--- src/rtl/oled_mode_arbiter_if.sv ---
// Bundle of switch, frame-strobe and pixel signals exchanged between the
// board-level driver side and the OLED mode arbiter.
interface oled_mode_arbiter_if;
   logic [3:0]  sw;
   logic        frame_begin;
   logic [15:0] pixel_a;
   logic [15:0] pixel_b;
   logic [15:0] pixel_c;
   logic [15:0] pixel_d;
   logic [15:0] pixel_data;
   logic [2:0]  mode;
   logic [3:0]  task_en;
   logic        mode_changed;
   logic [7:0]  frame_cnt;

   modport master (
      output sw, frame_begin, pixel_a, pixel_b, pixel_c, pixel_d,
      input  pixel_data, mode, task_en, mode_changed, frame_cnt
   );

   modport slave (
      input  sw, frame_begin, pixel_a, pixel_b, pixel_c, pixel_d,
      output pixel_data, mode, task_en, mode_changed, frame_cnt
   );
endinterface

--- src/rtl/oled_mode_arbiter.sv ---
// Selects which task drives the OLED from debounced slide switches, inserting
// whole black frames around every source change so no frame mixes two sources.
module oled_mode_arbiter #(
   parameter int unsigned DEBOUNCE_CYCLES = 62500,
   parameter int unsigned BLANK_FRAMES    = 2,
   parameter logic [15:0] IDLE_COLOR      = 16'hF81F
) (
   input  logic               clk,
   input  logic               reset_n,
   oled_mode_arbiter_if.slave bus
);

   localparam int CNT_W = (DEBOUNCE_CYCLES < 2) ? 1 : $clog2(DEBOUNCE_CYCLES + 1);
   localparam int BLK_W = (BLANK_FRAMES < 2) ? 1 : $clog2(BLANK_FRAMES + 1);
   localparam logic [CNT_W-1:0] DB_LIMIT = CNT_W'(DEBOUNCE_CYCLES);
   localparam logic [BLK_W-1:0] BLK_INIT = BLK_W'(BLANK_FRAMES);

   typedef enum logic {ST_RUN, ST_BLANK} state_e;

   function automatic logic [2:0] decode_target(input logic [3:0] s);
      logic [2:0] t;
      unique case (s)
         4'b0001: t = 3'd1;
         4'b0010: t = 3'd2;
         4'b0100: t = 3'd3;
         4'b1000: t = 3'd4;
         default: t = 3'd0;
      endcase
      return t;
   endfunction

   function automatic logic [3:0] mode_onehot(input logic [2:0] m);
      logic [3:0] oh;
      unique case (m)
         3'd1:    oh = 4'b0001;
         3'd2:    oh = 4'b0010;
         3'd3:    oh = 4'b0100;
         3'd4:    oh = 4'b1000;
         default: oh = 4'b0000;
      endcase
      return oh;
   endfunction

   logic [3:0]       sync1_q, sync2_q;
   logic [3:0]       stable_q, sw_db_q;
   logic [CNT_W-1:0] db_cnt_q;
   logic [2:0]       target_q, target_d;
   state_e           state_q;
   logic [BLK_W-1:0] blk_cnt_q;
   logic [2:0]       mode_q;
   logic [3:0]       task_en_q;
   logic             mode_changed_q;
   logic [7:0]       frame_cnt_q;
   logic [15:0]      pixel_d;

   assign target_d = decode_target(sw_db_q);

   // Front end: synchronize, debounce, then register the decoded target.
   always_ff @(posedge clk or negedge reset_n) begin
      if (!reset_n) begin
         sync1_q  <= '0;
         sync2_q  <= '0;
         stable_q <= '0;
         db_cnt_q <= '0;
         sw_db_q  <= '0;
         target_q <= '0;
      end else begin
         sync1_q  <= bus.sw;
         sync2_q  <= sync1_q;
         if (sync2_q != stable_q) begin
            stable_q <= sync2_q;
            db_cnt_q <= CNT_W'(1);
         end else if (db_cnt_q < DB_LIMIT) begin
            db_cnt_q <= db_cnt_q + CNT_W'(1);
         end
         if (db_cnt_q >= DB_LIMIT) begin
            sw_db_q <= stable_q;
         end
         target_q <= target_d;
      end
   end

   // Mode FSM: every state or mode update is gated by frame_begin.
   always_ff @(posedge clk or negedge reset_n) begin
      if (!reset_n) begin
         state_q        <= ST_RUN;
         blk_cnt_q      <= '0;
         mode_q         <= 3'd0;
         task_en_q      <= 4'b0000;
         mode_changed_q <= 1'b0;
         frame_cnt_q    <= 8'd0;
      end else begin
         mode_changed_q <= 1'b0;
         if (bus.frame_begin) begin
            frame_cnt_q <= frame_cnt_q + 8'd1;
            unique case (state_q)
               ST_RUN: begin
                  if (target_q != mode_q) begin
                     if (BLANK_FRAMES == 0) begin
                        mode_q         <= target_q;
                        task_en_q      <= mode_onehot(target_q);
                        mode_changed_q <= 1'b1;
                     end else begin
                        state_q   <= ST_BLANK;
                        blk_cnt_q <= BLK_INIT;
                        task_en_q <= 4'b0000;
                     end
                  end
               end
               ST_BLANK: begin
                  // Exit takes whatever target is current now, even the old mode.
                  if (blk_cnt_q <= BLK_W'(1)) begin
                     state_q        <= ST_RUN;
                     blk_cnt_q      <= '0;
                     mode_q         <= target_q;
                     task_en_q      <= mode_onehot(target_q);
                     mode_changed_q <= (target_q != mode_q);
                  end else begin
                     blk_cnt_q <= blk_cnt_q - BLK_W'(1);
                  end
               end
               default: state_q <= ST_RUN;
            endcase
         end
      end
   end

   always_comb begin
      pixel_d = IDLE_COLOR;
      if (state_q == ST_BLANK) begin
         pixel_d = 16'h0000;
      end else begin
         unique case (mode_q)
            3'd1:    pixel_d = bus.pixel_a;
            3'd2:    pixel_d = bus.pixel_b;
            3'd3:    pixel_d = bus.pixel_c;
            3'd4:    pixel_d = bus.pixel_d;
            default: pixel_d = IDLE_COLOR;
         endcase
      end
   end

   assign bus.pixel_data   = pixel_d;
   assign bus.mode         = mode_q;
   assign bus.task_en      = task_en_q;
   assign bus.mode_changed = mode_changed_q;
   assign bus.frame_cnt    = frame_cnt_q;

endmodule

--- src/flat_wrapper.sv ---
// flat-port wrapper written by rule: the top's interface ports become plain ports
module oled_mode_arbiter_flat 
#(
   parameter int unsigned DEBOUNCE_CYCLES = 62500,
   parameter int unsigned BLANK_FRAMES    = 2,
   parameter logic [15:0] IDLE_COLOR      = 16'hF81F
)
  (clk, reset_n, bus_sw, bus_frame_begin, bus_pixel_a, bus_pixel_b, bus_pixel_c, bus_pixel_d, bus_pixel_data, bus_mode, bus_task_en, bus_mode_changed, bus_frame_cnt);
  oled_mode_arbiter_if bus_i ();
  input  logic clk;
  input  logic reset_n;
  input wire logic [$bits(bus_i.sw)-1:0] bus_sw;
  input wire logic [$bits(bus_i.frame_begin)-1:0] bus_frame_begin;
  input wire logic [$bits(bus_i.pixel_a)-1:0] bus_pixel_a;
  input wire logic [$bits(bus_i.pixel_b)-1:0] bus_pixel_b;
  input wire logic [$bits(bus_i.pixel_c)-1:0] bus_pixel_c;
  input wire logic [$bits(bus_i.pixel_d)-1:0] bus_pixel_d;
  output wire logic [$bits(bus_i.pixel_data)-1:0] bus_pixel_data;
  output wire logic [$bits(bus_i.mode)-1:0] bus_mode;
  output wire logic [$bits(bus_i.task_en)-1:0] bus_task_en;
  output wire logic [$bits(bus_i.mode_changed)-1:0] bus_mode_changed;
  output wire logic [$bits(bus_i.frame_cnt)-1:0] bus_frame_cnt;
  assign bus_i.sw = bus_sw;
  assign bus_i.frame_begin = bus_frame_begin;
  assign bus_i.pixel_a = bus_pixel_a;
  assign bus_i.pixel_b = bus_pixel_b;
  assign bus_i.pixel_c = bus_pixel_c;
  assign bus_i.pixel_d = bus_pixel_d;
  assign bus_pixel_data = bus_i.pixel_data;
  assign bus_mode = bus_i.mode;
  assign bus_task_en = bus_i.task_en;
  assign bus_mode_changed = bus_i.mode_changed;
  assign bus_frame_cnt = bus_i.frame_cnt;
  oled_mode_arbiter #(.DEBOUNCE_CYCLES(DEBOUNCE_CYCLES), .BLANK_FRAMES(BLANK_FRAMES), .IDLE_COLOR(IDLE_COLOR)) u_core (.clk(clk), .reset_n(reset_n), .bus(bus_i));
endmodule
--- config.mk ---
export PLATFORM = asap7
export DESIGN_NAME = oled_mode_arbiter_flat
export DESIGN_NICKNAME = d
export VERILOG_FILES = /design/src/rtl/oled_mode_arbiter_if.sv /design/src/rtl/oled_mode_arbiter.sv /design/src/flat_wrapper.sv
export SDC_FILE = /design/constraint.sdc
export NUM_CORES = 1
export LEC_CHECK = 0
export BUFFER_PORTS_ARGS = -buffer_cell BUFx2_ASAP7_75t_R
export CAP_MARGIN = 20
export CORE_MARGIN = 1
export CORE_UTILIZATION = 55
export CORNER = TC
export DETAILED_ROUTE_END_ITERATION = 12
export GPL_TIMING_DRIVEN = 0
export PLACE_DENSITY = 0.85
export RECOVER_POWER = 100
export SLEW_MARGIN = 40
export SYNTH_ARGS = -nofsm -noshare
export SYNTH_HDL_FRONTEND = slang
export SYNTH_SLANG_ARGS = --single-unit
--- constraint.sdc ---
# times in ps, capacitances in fF
create_clock -name clk -period 800 [get_ports clk]
set_input_delay 80 -clock clk [delete_from_list [all_inputs] [get_ports clk]]
set_output_delay 80 -clock clk [all_outputs]
set_load 1 [all_outputs]
; ---- Yosys cells after proc, flatten, opt, wreduce, memory -nomap -nowiden
; Index checks and enable logic that the tools add are counted.
[word_totals]
reg_bits = 54
inputBits = 71
out_inout_bits = 32
word_cells = 57
[classes]
addsub = 3
order_cmp = 3
n_eq_ne = 16
n_mux = 18
bitwise_logic = 1
reduce_logical = 4
[ops]
columns = op, count
row1 = $pmux 16 s4, 1
row2 = $mux 16, 3
row3 = $add 16x1->16 const B, 1
row4 = $ge 16x16->1 const B, 1
row5 = $lt 16x16->1 const B, 1
row6 = $pmux 4 s4, 1
row7 = $eq 3x2->1 const B, 4
row8 = $pmux 3 s4, 1
row9 = $add 8x1->8 const B, 1
row10 = $mux 4, 2
row11 = $pmux 4 s2, 1
row12 = $eq 3x1->1 const B, 2
row13 = $eq 3x3->1 const B, 2
row14 = $reduce_and 3->1, 2
row15 = $mux 1, 5
row16 = $eq 4x1->1 const B, 1
row17 = $eq 4x2->1 const B, 1
row18 = $eq 4x3->1 const B, 1
row19 = $eq 4x4->1 const B, 1
row20 = $mux 2, 2
row21 = $ne 4x4->1, 1
row22 = $pmux 2 s2, 1
row23 = $ne 3x3->1, 1
row24 = $le 2x1->1 const B, 1
row25 = other kinds (7), 7

; ---- Longest topological paths before layout
; Gate-level depths: netlist of the first run.
[logic_depth]
word_depth = 4
ltp_mapped = 6
depth_no_buf = 5

; ---- Least setup slack after synthesis of the first run
; No wires, ideal clock.
[synth_path]
path_kind = register to register
start = reg u_core.db_cnt_q[0]
end = reg u_core.db_cnt_q[14]
setup_ps = 18.8
arrival_time_ps = 301.2
required_ps = 781.2
setup_slack_ps = 480.0
stages_incl_launch_ff = 6
n_path_buf = 0
synth_period_minus_slack_ps = 320.0
path_cell_list = DFFASRHQNx1 -> OR4x1 -> OR4x2 -> OR5x1 -> XOR2x2 -> OA21x2
[synth_between]
elab_chain_cells = 3
elab_cells_between_ends = 5
classes_between = add/sub (1) / order compare (1) / mux (2) / reduce/logical (1)
[synth_rtl]
columns = element, line_no
row1 = start: declaration, oled_mode_arbiter.sv:46  ; logic [CNT_W-1:0] db_cnt_q;
row2 = start signal: assignment, oled_mode_arbiter.sv:74  ; db_cnt_q <= db_cnt_q + CNT_W'(1);
row3 = $add 16x1->16, oled_mode_arbiter.sv:74
row4 = $mux 16, oled_mode_arbiter.sv:73  ; end else if (db_cnt_q < DB_LIMIT) begin
row5 = $mux 16, oled_mode_arbiter.sv:70  ; if (sync2_q != stable_q) begin
; Parallel ways exist; a longest one is shown, timed or not. The select of a mux whose other input is x is not followed.
; A chain may end at the register's enable or synchronous reset.

; ---- Final worst setup path of the first run
[layout_path]
start = reg u_core.mode_q[2] (netlist: u_core.bus.mode[2])
end = out bus_pixel_data[10]
[layout_between]
elab_chain_cells = 3
elab_cells_between_ends = 6
classes_between = eq/ne (4) / mux (2)
[layout_rtl]
columns = element, line_no
row1 = start: declaration, oled_mode_arbiter.sv:50  ; logic [2:0] mode_q;
row2 = start signal: assignment, oled_mode_arbiter.sv:100  ; mode_q <= target_q;
row3 = start signal: assignment, oled_mode_arbiter.sv:115  ; mode_q <= target_q;
row4 = "$eq 3x3->1, or another cell as far along", oled_mode_arbiter.sv:133  ; unique case (mode_q)
row5 = $pmux 16 s4 (*), oled_mode_arbiter.sv:133
row6 = $mux 16 (*), oled_mode_arbiter.sv:130  ; if (state_q == ST_BLANK) begin
row7 = end: declaration, flat_wrapper.sv:18  ; output wire logic [$bits(bus_i.pixel_data)-1:0] bus_pixel_data;
; Every way passes the cells marked *; elsewhere a longest branch is shown, timed or not.

==> results of run 1 <==
through the flow:
step	util	hold slack (ps)	area [um2]	setup WS, ps	power (mW)
5_1_grt	0.7383	1.268	56.83	374.1	0.3029
3_5_place_dp	0.7265	47.42	55.93	464.9	0.2562
4_1_cts	0.7386	6.294	56.86	388.1	0.2923
6_report	0.7383	6.534	56.83	386.6	0.2919
3_3_place_gp	0.7263	47.19	55.91	467.8	0.2541
2_1_floorplan	-	46.63	46.61	480.0	0.2110
sequential cells by signal, indices dropped and copies added, names as in the netlist:
| register | count |
|---|---|
| u_core.sw_db_q | 4 |
| u_core.sync2_q | 4 |
| u_core.blk_cnt_q | 2 |
| u_core.stable_q | 4 |
| u_core.target_q | 3 |
| u_core.state_q | 1 |
| u_core.bus.mode_changed | 1 |
| u_core.db_cnt_q | 16 |
| u_core.bus.frame_cnt | 8 |
| u_core.bus.task_en | 4 |
| u_core.sync1_q | 4 |
| u_core.bus.mode | 3 |
cell usage in the layout (no fill, tap or decap), types with 7 or more instances in the layout:
cell	n
DFFASRHQNx1	54
OA211x2	11
OR2x2	7
INVx1	35
OR3x1	17
XNOR2x2	12
AO22x1	20
OA21x2	28
AND3x1	10
OAI21x1	13
AND2x2	13
AND4x1	7
TIEHIx1	54
NAND2x1	12
OR4x1	7
BUFx2	122
AO21x1	15
worst max-delay path, delay by kind of cell, from the launching register on:
kind / cells / cell delay [ps]
buf+inv: 4 / 113
flops: 1 / 65
compound gates: 2 / 52
simple gates: 1 / 40
cells in the mapped netlist:
| master | instances |
|---|---|
| OAI21x1 | 13 |
| AO22x1 | 20 |
| AOI22x1 | 1 |
| OA21x2 | 28 |
| OR4x1 | 6 |
| OR4x2 | 1 |
| AND2x2 | 13 |
| AND4x1 | 7 |
| BUFx2 | 15 |
| OA211x2 | 11 |
| DFFASRHQNx1 | 54 |
| XOR2x2 | 6 |
| AO21x1 | 15 |
| INVx1 | 35 |
| NAND2x1 | 12 |
| OR3x1 | 17 |
| AO32x1 | 3 |
| OR2x2 | 7 |
| OR5x1 | 1 |
| XNOR2x2 | 12 |
| AO221x1 | 1 |
| OA22x2 | 3 |
| AOI21x1 | 6 |
| NOR2x1 | 2 |
| AND3x1 | 10 |
| TIEHIx1 | 1 |
logic make-up (layout without fill, tap and decap cells):
group           count (synthesis)  in the layout  synth area share
other cells                     1             54         0.0009875
simple gates                   76             76            0.1557
compound gates                101            101            0.2567
xor+xnor                       18             18           0.06517
buf+inv                        50            160           0.05925
flops                          54             54            0.4621
report_power, final:
group / internal (mW) / switching, mW
combinational: 0.0918 / 0.0776
clock: 0.00953 / 0.0283
sequential: 0.0749 / 0.00970
how the worst max path moves through the flow:
stage	startpoint	endpoint	slack [ps]	cells past startpoint
3_5_place_dp	u_core.bus.mode[2]	bus_pixel_data[10]	465	7
6_report	u_core.bus.mode[2]	bus_pixel_data[10]	387	7
3_3_place_gp	u_core.bus.mode[2]	bus_pixel_data[5]	468	7
5_1_grt	u_core.bus.mode[2]	bus_pixel_data[10]	374	7
4_1_cts	u_core.bus.mode[2]	bus_pixel_data[10]	388	7
2_1_floorplan	u_core.db_cnt_q[0]	u_core.db_cnt_q[14]	480	5
layout make-up:
cell class              count  share of cell area
well taps                  64             0.03284
plain buffers              15             0.01924
clock buffers               5            0.006414
repair buffers            102              0.1308
tie cells                  54             0.04156
flip-flops and latches     54              0.3602
multi-input cells         195              0.3720
inverters                  35             0.02694
clock inverters             3             0.01001
metal layers:
| layer | vias up | global-route usage |
|---|---|---|
| M7 | - | 0 |
| M6 | 0 | 0 |
| M5 | 0 | 0.02332 |
| M4 | 30 | 0.02709 |
| M3 | 217 | 0.1842 |
| M2 | 1831 | 0.2356 |
| M1 | 1320 | - |
==> impl_metrics.csv, run 1 <==
group,metric,value,unit
clocking,hold_bufs_at_cts,0,
clocking,post_cts_resized,0,
logic_synthesis,post-synth-top-area-cell,"DFFASRHQNx1",
layout,seqCellArea,20.47,um2
detailed_routing,antenna_left,0,
timing,final.setup.tns,0,ps
detailed_routing,drt-total-wl,939,um
logic_synthesis,synthesis.yosys.warnings,1,
die,initial_utilization,0.5754,
setup_path,crit_path_cell_trace,"BUFx2 -> INVx1 -> AND3x1 -> BUFx2 -> AO22x1 -> OA21x2 -> BUFx2",
die,fp-row-count,32,
setup_path,crit_fanout,10,
setup_path,crit_required,720,ps
power,leakage,40.18,nW
logic_synthesis,syn_area_per_cell,0.1476,um2
detailed_routing,routed_wire_length_on_m3,440,um
setup_path,rr_startpoint,"u_core.db_cnt_q[0]",
detailed_routing,remaining_drc_errors,0,
clocking,cts_tree,"built",
layout,drive_gt1_frac,0.4428,
clocking,postCtsSetupBuffers,0,
setup_path,worstSetupStartpointType,"flip-flop",
timing,max_freq,2419,MHz
logic_synthesis,netlist.area_leader.share,0.4621,
setup_path,critical-path-slowest-cell,"DFFASRHQNx1",
layout,layout.filler_cells,383,
grt,largest_net_degree_at_the_start_of_global_routing,55,
setup_path,type_of_destination_of_the_critical_path,"output pin",
clocking,clk-insertion-delay-late,63,ps
min_path,min-delay-start,"bus_sw[0]",
timing,post-route-min-period,413.4,ps
die,die_w,10.97,um
timing,final.period_utilization,0.5167,
setup_path,critical_path.most_common_cell,"BUFx2",
outcome,outcome,"complete, no violations",
clocking,clock_sinks,54,
timing,slew_violations,0,
layout,final_nets,533,
grt,globalRoute.totalOverflow,0,
setup_path,criticalPathCategory,"flip-flop to output pin",
timing,rsz0062_at_grt,"no",
logic_synthesis,netlist_area,44.29,um2
grt,grt_use_total,0.09594,
detailed_routing,topRoutingLayerUsed,"M5",
logic_synthesis,netlist-cell-type-count,26,
clocking,clockRootBuffer,"BUFx2",
placement,placed_cells_incl_taps,519,
timing,clock-skew-final,8.003,ps
timing,max_slew.worst_pin.slew,239.3,ps
timing,relSlewSlack,0.2520,
logic_synthesis,post_synth_main_area_contributors,"DFFASRHQNx1 46%, OA21x2 6.5%, AO22x1 5.9%",
die,die_y,10.97,um
clocking,clock_path_buffers,2,
min_path,timing.hold.worst_endpoint,"u_core.sync1_q[0]",
setup_path,critical_path.max_stage_delay,65,ps
die,core-area,76.98,um2
die,pin_count,103,
grt,grt_pass1_wl,1.539,mm
min_path,hold_path.class,"input port to flip-flop",
job,cap_violations,0,
detailed_routing,dr.first_iter.drc_count,53,
placement,place.gp.congestion,0.5099,
placement,buffer_ports.inserted,102,
clocking,cts.htree.levels,2,
die,design.die.area,120.4,um2
timing,final_hold_viol_count,0,
detailed_routing,detail_route.vias_per_cell,6.448,
power,irDropWorstVdd,1.550,mV
logic_synthesis,ys_seq_elements,54,
clocking,clk_transition_reported_paths,55,ps
setup_path,worst-r2r-setup-slack,450,ps
detailed_routing,routedLengthm2,347,um
layout,multi_input_area,21.14,um2
min_path,hold-path-cell-count,1,
layout,num_antenna_cells,0,
grt,grt_pass1_vias,3238,
placement,hpwl,740.7,um
setup_path,crit_arrival,333,ps
detailed_routing,wl_m4,128,um
clocking,tritoncts.num_buffers,5,
logic_synthesis,seq_area_frac_synth,0.4621,
detailed_routing,detailedRoute.firstPassIterationCount,4,
power,powerDensity,5136,nW/um2
layout,syn_to_final_growth,28.31,%
timing,final-setup-viol-count,0,
setup_path,rr_worst_depth,5,
layout,instances_no_fill,527,
detailed_routing,via_count,3398,
logic_synthesis,postSynthCellCount,300,
detailed_routing,wl_per_cell,1.782,um
setup_path,regToRegEndpoint,"u_core.db_cnt_q[14]",
No activity file was read; power rests on OpenSTA's default activity.
==> run 2: changes to the inputs <==
- CORE_UTILIZATION: 55 -> 48
- PLACE_DENSITY: 0.85 -> 0.79
- clock period: 800 -> 350 ps (I/O delays scaled with it)
==> run 2 against run 1 <==
Effect of this change: first-iteration DRC count rose by 77%; critical endpoint is now u_core.db_cnt_q[14]; utilization fell by 9.4 points; routed wire length grew 2.3%; sequential power grew 130%; via count grew 4.4%; cell count up 4.4%; combinational power up 140%; sequential share of layout area is 0.84 points lower; clock-buffer cell count is 1 higher; critical path depth decreased by 2.
==> impl_metrics.csv, run 2 (synthesized netlist as in run 1, its figures left out) <==
group,metric,value,unit
timing,final-setup-viol-count,0,
detailed_routing,wl_per_cell,1.747,um
die,design.die.area,134.7,um2
timing,max_slew.worst_pin.slew,231.2,ps
detailed_routing,detail_route.vias_per_cell,6.451,
layout,most-common-layout-cells,"133 x BUFx2, 54 x DFFASRHQNx1, 54 x TIEHIx1, 33 x INVx1, 28 x OA21x2",
power,powerDensity,11580,nW/um2
setup_path,critical_path.max_stage_delay,82,ps
setup_path,worstSetupStartpointType,"flip-flop",
clocking,clock_sinks,54,
die,fp-row-count,35,
layout,syn_to_final_growth,31.37,%
layout,layout.filler_cells,493,
grt,globalRoute.totalOverflow,0,
placement,buffer_ports.inserted,102,
layout,seqCellArea,20.47,um2
setup_path,setup.worst_path.end,"u_core.db_cnt_q[14]",
setup_path,crit_arrival,387,ps
job,cap_violations,0,
detailed_routing,remaining_drc_errors,0,
layout,largest_register_ff_count,16,
setup_path,crit_path_cell_trace,"OR4x1 -> OR4x2 -> OR5x1 -> XOR2x2 -> OA21x2",
setup_path,regToRegEndpoint,"u_core.db_cnt_q[14]",
timing,relSlewSlack,0.2776,
outcome,outcome,"complete, no violations",
detailed_routing,antenna_left,0,
setup_path,crit_start,"u_core.db_cnt_q[2]",
clocking,clk-insertion-delay-late,60,ps
placement,place.gp.congestion,0.5671,
setup_path,crit_fanout,8,
grt,grt_use_total,0.08701,
setup_path,type_of_destination_of_the_critical_path,"flip-flop",
placement,hpwl,738.2,um
timing,post-route-min-period,341.8,ps
timing,final.period_utilization,0.9767,
timing,rsz0062_at_grt,"no",
die,initial_utilization,0.4904,
clocking,clock_path_buffers,2,
power,leakage,41.82,nW
detailed_routing,detailedRoute.firstPassIterationCount,4,
grt,largest_net_degree_at_the_start_of_global_routing,55,
layout,num_antenna_cells,0,
layout,multi_input_area,21.23,um2
clocking,tritoncts.num_buffers,5,
die,pin_count,103,
grt,grt_pass1_vias,3407,
layout,max_flop_register,"u_core.db_cnt_q",
setup_path,criticalPathCategory,"flip-flop to flip-flop",
die,die_y,11.61,um
timing,max_freq,2925,MHz
detailed_routing,drt-total-wl,961,um
clocking,cts.htree.levels,2,
layout,most_common_cell_after_layout_fill_and_taps_aside,"BUFx2",
detailed_routing,via_count,3548,
grt,grt_pass1_wl,1.565,mm
setup_path,crit_required,395,ps
setup_path,rr_startpoint,"u_core.db_cnt_q[2]",
setup_path,rr_worst_depth,5,
layout,final_nets,550,
timing,final.setup.tns,0,ps
power,irDropWorstVdd,3.637,mV
timing,slew_violations,0,
clocking,clk_transition_reported_paths,49,ps
clocking,clockRootBuffer,"BUFx2",
layout,drive_gt1_frac,0.4729,
timing,clock-skew-final,7.196,ps
setup_path,critical-path-slowest-cell,"DFFASRHQNx1",
timing,final_hold_viol_count,0,
die,core-area,90.32,um2
die,die_w,11.61,um
detailed_routing,dr.first_iter.drc_count,94,
clocking,cts_tree,"built",
min_path,hold_path.class,"input port to flip-flop",
setup_path,worst-r2r-setup-slack,8,ps
timing,final.hold.worst_slack,16.66,ps
[run 2: cell type report]
cell class / instances / share of cell area
tie: 54 / 0.04059
buffer: 15 / 0.02055
clock inverter: 2 / 0.002756
timing repair buffer: 119 / 0.1496
inverter: 35 / 0.02731
sequential: 54 / 0.3518
tap: 70 / 0.03508
clock buffer: 6 / 0.007517
multi-input combinational: 195 / 0.3648
[run 2: worst min path at each step]
| stage | startpoint | end | slack (ps) | cells past startpoint |
|---|---|---|---|---|
| 6_report | bus_sw[3] | u_core.sync1_q[3] | 17 | 4 |
| 5_1_grt | bus_sw[3] | u_core.sync1_q[3] | 13 | 4 |
| 3_3_place_gp | bus_sw[3] | u_core.sync1_q[3] | 40 | 1 |
| 4_1_cts | bus_sw[1] | u_core.sync1_q[1] | 0.008 | 3 |
| 3_5_place_dp | bus_sw[2] | u_core.sync1_q[2] | 40 | 1 |
| 2_1_floorplan | reset_n | u_core.blk_cnt_q[0] | 14 | 0 |
[run 2: what timing repair did]
action                     4_1_cts  5_1_grt
resized for setup                4        9
setup buffers                    0        3
hold buffers                    12        2
gates cloned                     0        0
setup endpoints to repair       14       16
hold endpoints to repair        44        2
[run 2: power breakdown]
part           internal [mW]  leakage, nW  switching [mW]
Sequential             0.171         8.65          0.0226
Combinational          0.219         32.6           0.182
Clock                 0.0202        0.588          0.0582
[run 2: per-stage QoR]
stage	cells	setup slack, ps	area, um2	util	total power [mW]
2_1_floorplan	353	29.97	46.61	-	0.4822
3_3_place_gp	525	18.35	56.09	0.6210	0.5819
3_5_place_dp	525	15.25	56.10	0.6211	0.5865
4_1_cts	545	0.6231	57.63	0.6381	0.6653
5_1_grt	550	0.6583	58.19	0.6442	0.7019
6_report	550	8.167	58.19	0.6442	0.6738
[run 2: metal layers]
metal,global-route usage,wire length [um],up-vias,share of wire
M2,0.1811,313,1900,0.33
M3,0.1869,480,236,0.50
M4,0.02838,117,58,0.12
M7,0,0,-,0
M5,0.02816,50,0,0.052
M1,-,-,1354,-
M6,0,0,0,0
[run 2: worst max-delay path: cells and delay by family, from the launching register on]
kind / cells / cell delay, ps
AOI/OAI and AO/OA: 1 / 20
DFF: 1 / 82
xor gates and xnor gates: 1 / 39
and+or+nand+nor: 3 / 184
==> run 3: changes to the inputs <==
- CAP_MARGIN: 20 -> not set
- REMOVE_ABC_BUFFERS: not set -> 1
==> run 3 against run 2 <==
Effect of this change: routed wire length fell by 3.1%; clock-buffer cell count did not move; via count fell by 1.9%; fmax fell by 0.81%; sequential power rose by 6%; utilization rose by 0.16 points; flip-flop and latch count did not move; setup slack got worse by 2.8 ps; non-clock buffer count fell by 6; cell count fell by 1.1%; register-to-register slack barely moved; highest routed layer unchanged.
==> impl_metrics.csv, run 3 (synthesized netlist as in run 1, its figures left out) <==
group,metric,value,unit
outcome,outcome,"complete, no violations",
placement,dpl_worst_slack,-6.083,ps
setup_path,crit_family,"flip-flops",
setup_path,crit_start,"u_core.bus.mode[0]",
power,power.share.clock,0.119,
clocking,cts.htree.levels,2,
detailed_routing,via_count,3479,
placement,hpwl,697.3,um
die,initial_utilization,0.4904,
setup_path,path_depth,7,
clocking,clk_transition_reported_paths,52,ps
timing,final.period_utilization,0.9846,
layout,multi_input_area,21.35,um2
timing,max_slew.worst_pin.slew,226.9,ps
timing,final_critical_path_setup_slack,5.380,ps
layout,layout.core_utilization,0.6458,
setup_path,critical_path.most_common_cell,"BUFx3",
die,core-area,90.32,um2
timing,slew_violations,0,
detailed_routing,detailedRoute.firstPassIterationCount,4,
detailed_routing,detail_route.vias_per_cell,6.395,
die,die_y,11.61,um
setup_path,crit_arrival,310,ps
timing,final_hold_viol_count,0,
clocking,clock_path_buffers,2,
setup_path,setup.worst_path.end,"bus_pixel_data[3]",
detailed_routing,wl_per_cell,1.711,um
power,leakage,41.99,nW
setup_path,rr_worst_depth,5,
clocking,tritoncts.num_buffers,5,
power,power_frac_seq,0.302,
layout,layout.filler_cells,489,
power,internal_power,0.4175,mW
grt,largest_net_degree_at_the_start_of_global_routing,55,
grt,grt_pass1_wl,1.495,mm
timing,max_freq,2902,MHz
layout,syn_to_final_growth,31.70,%
die,pin_count,103,
job,cap_violations,0,
placement,buffer_ports.inserted,102,
layout,most_common_cell_after_layout_fill_and_taps_aside,"BUFx2",
placement,place.gp.congestion,0.5412,
die,design.die.area,134.7,um2
detailed_routing,drt-total-wl,931,um
grt,grt_use_total,0.08262,
power,comb_power_frac,0.579,
timing,clock-skew-final,7.874,ps
grt,grt_pass1_vias,3200,
clocking,clk-insertion-delay-late,60,ps
setup_path,critical-path-slowest-cell,"DFFASRHQNx1",
die,fp-row-count,35,
setup_path,worstSetupStartpointType,"flip-flop",
setup_path,regToRegEndpoint,"u_core.db_cnt_q[14]",
timing,relSlewSlack,0.2909,
layout,largest_register_ff_count,16,
power,irDropWorstVdd,4.144,mV
setup_path,crit_required,315,ps
die,die_w,11.61,um
setup_path,criticalPathCategory,"flip-flop to output pin",
setup_path,rr_startpoint,"u_core.db_cnt_q[0]",
setup_path,type_of_destination_of_the_critical_path,"output pin",
layout,final_nets,544,
clocking,cts_tree,"built",
layout,most-common-layout-cells,"121 x BUFx2, 54 x DFFASRHQNx1, 54 x TIEHIx1, 33 x INVx1, 28 x OA21x2",
layout,max_flop_register,"u_core.db_cnt_q",
timing,final-setup-viol-count,0,
layout,num_antenna_cells,0,
power,power.switching_fraction,0.3861,
setup_path,critPathBufInv,3,
timing,post-route-min-period,344.6,ps
layout,seqCellArea,20.47,um2
min_path,hold_path.class,"input port to flip-flop",
power,powerDensity,11660,nW/um2
setup_path,crit_path_cell_trace,"BUFx3 -> BUFx6f -> AND2x4 -> AO21x1 -> OR3x1 -> OA211x2 -> BUFx3",
setup_path,critical_path.max_stage_delay,75,ps
grt,globalRoute.totalOverflow,0,
detailed_routing,dr.first_iter.drc_count,63,
power,total_switching_power,0.2626,mW
layout,drive_gt1_frac,0.4662,
clocking,clock_sinks,54,
setup_path,crit_fanout,6,
setup_path,worst-r2r-setup-slack,10,ps
clocking,clockRootBuffer,"BUFx2",
timing,rsz0062_at_grt,"yes",
detailed_routing,antenna_left,0,
timing,final.hold.worst_slack,15.74,ps
detailed_routing,remaining_drc_errors,0,
run 3: cell types whose count changed in the layout (fill, tap and decap cells not counted), moves of 2 or more:
cell    change
BUFx6f      +3
BUFx2      -12
BUFx3       +4
INVx3       -2
run 3: how the worst min path moves through the flow:
stage / endpoint / cells past startpoint / start
2_1_floorplan: u_core.blk_cnt_q[0] / 0 / reset_n
3_3_place_gp: u_core.sync1_q[2] / 1 / bus_sw[2]
3_5_place_dp: u_core.sync1_q[1] / 1 / bus_sw[1]
4_1_cts: u_core.bus.frame_cnt[0] / 2 / bus_frame_begin
5_1_grt: u_core.sync1_q[2] / 4 / bus_sw[2]
6_report: u_core.sync1_q[1] / 4 / bus_sw[1]
run 3: layout make-up:
class | count | share of cell area
multi-input cells | 195 | 0.3659
flip-flops and latches | 54 | 0.3509
repair buffers | 128 | 0.1662
tie cells | 54 | 0.04049
well taps | 70 | 0.03499
inverters | 35 | 0.02699
clock buffers | 6 | 0.007498
clock inverters | 2 | 0.006998
run 3: power groups by stage:
stage	registers, mW	logic [mW]	clock network, mW
after floorplan	0.218	0.247	0
after global placement	0.225	0.338	0
after detailed placement	0.226	0.341	0
after CTS	0.205	0.383	0.0825
after global routing	0.208	0.414	0.0870
final	0.205	0.394	0.0810
run 3: repair_timing:
| item | 4_1_cts | 5_1_grt |
|---|---|---|
| setup buffers | 7 | 3 |
| pin swaps | 0 | 1 |
| hold buffers | 13 | 1 |
| endpoints found under the setup margin | 16 | 10 |
| gates resized for setup | 4 | 4 |
| endpoints found under the hold margin | 49 | 1 |
run 3: metrics by stage:
| step | instances | power, mW | TNS [ps] | cell area, um2 |
|---|---|---|---|---|
| global placement | 510 | 0.5638 | -3.061 | 55.00 |
| floorplan | 338 | 0.4650 | 0 | 45.52 |
| CTS | 540 | 0.6701 | 0 | 57.82 |
| finish | 544 | 0.6802 | 0 | 58.33 |
| detailed placement | 512 | 0.5676 | -6.083 | 55.30 |
| global route | 544 | 0.7091 | -14.05 | 58.33 |
run 3: per-layer routing:
metal	wire length, um	global-route usage
M2	336	0.1844
M3	452	0.1725
M4	97	0.02365
M5	44	0.02296
M6	0	0
M7	0	0
run 3: worst reg2reg max path, stage delays in order, from the launching register on:
cell	delay [ps]
DFFASRHQNx1	86
OR4x1	60
OR4x2	64
OR5x1	61
XOR2x2	39
OA21x2	20
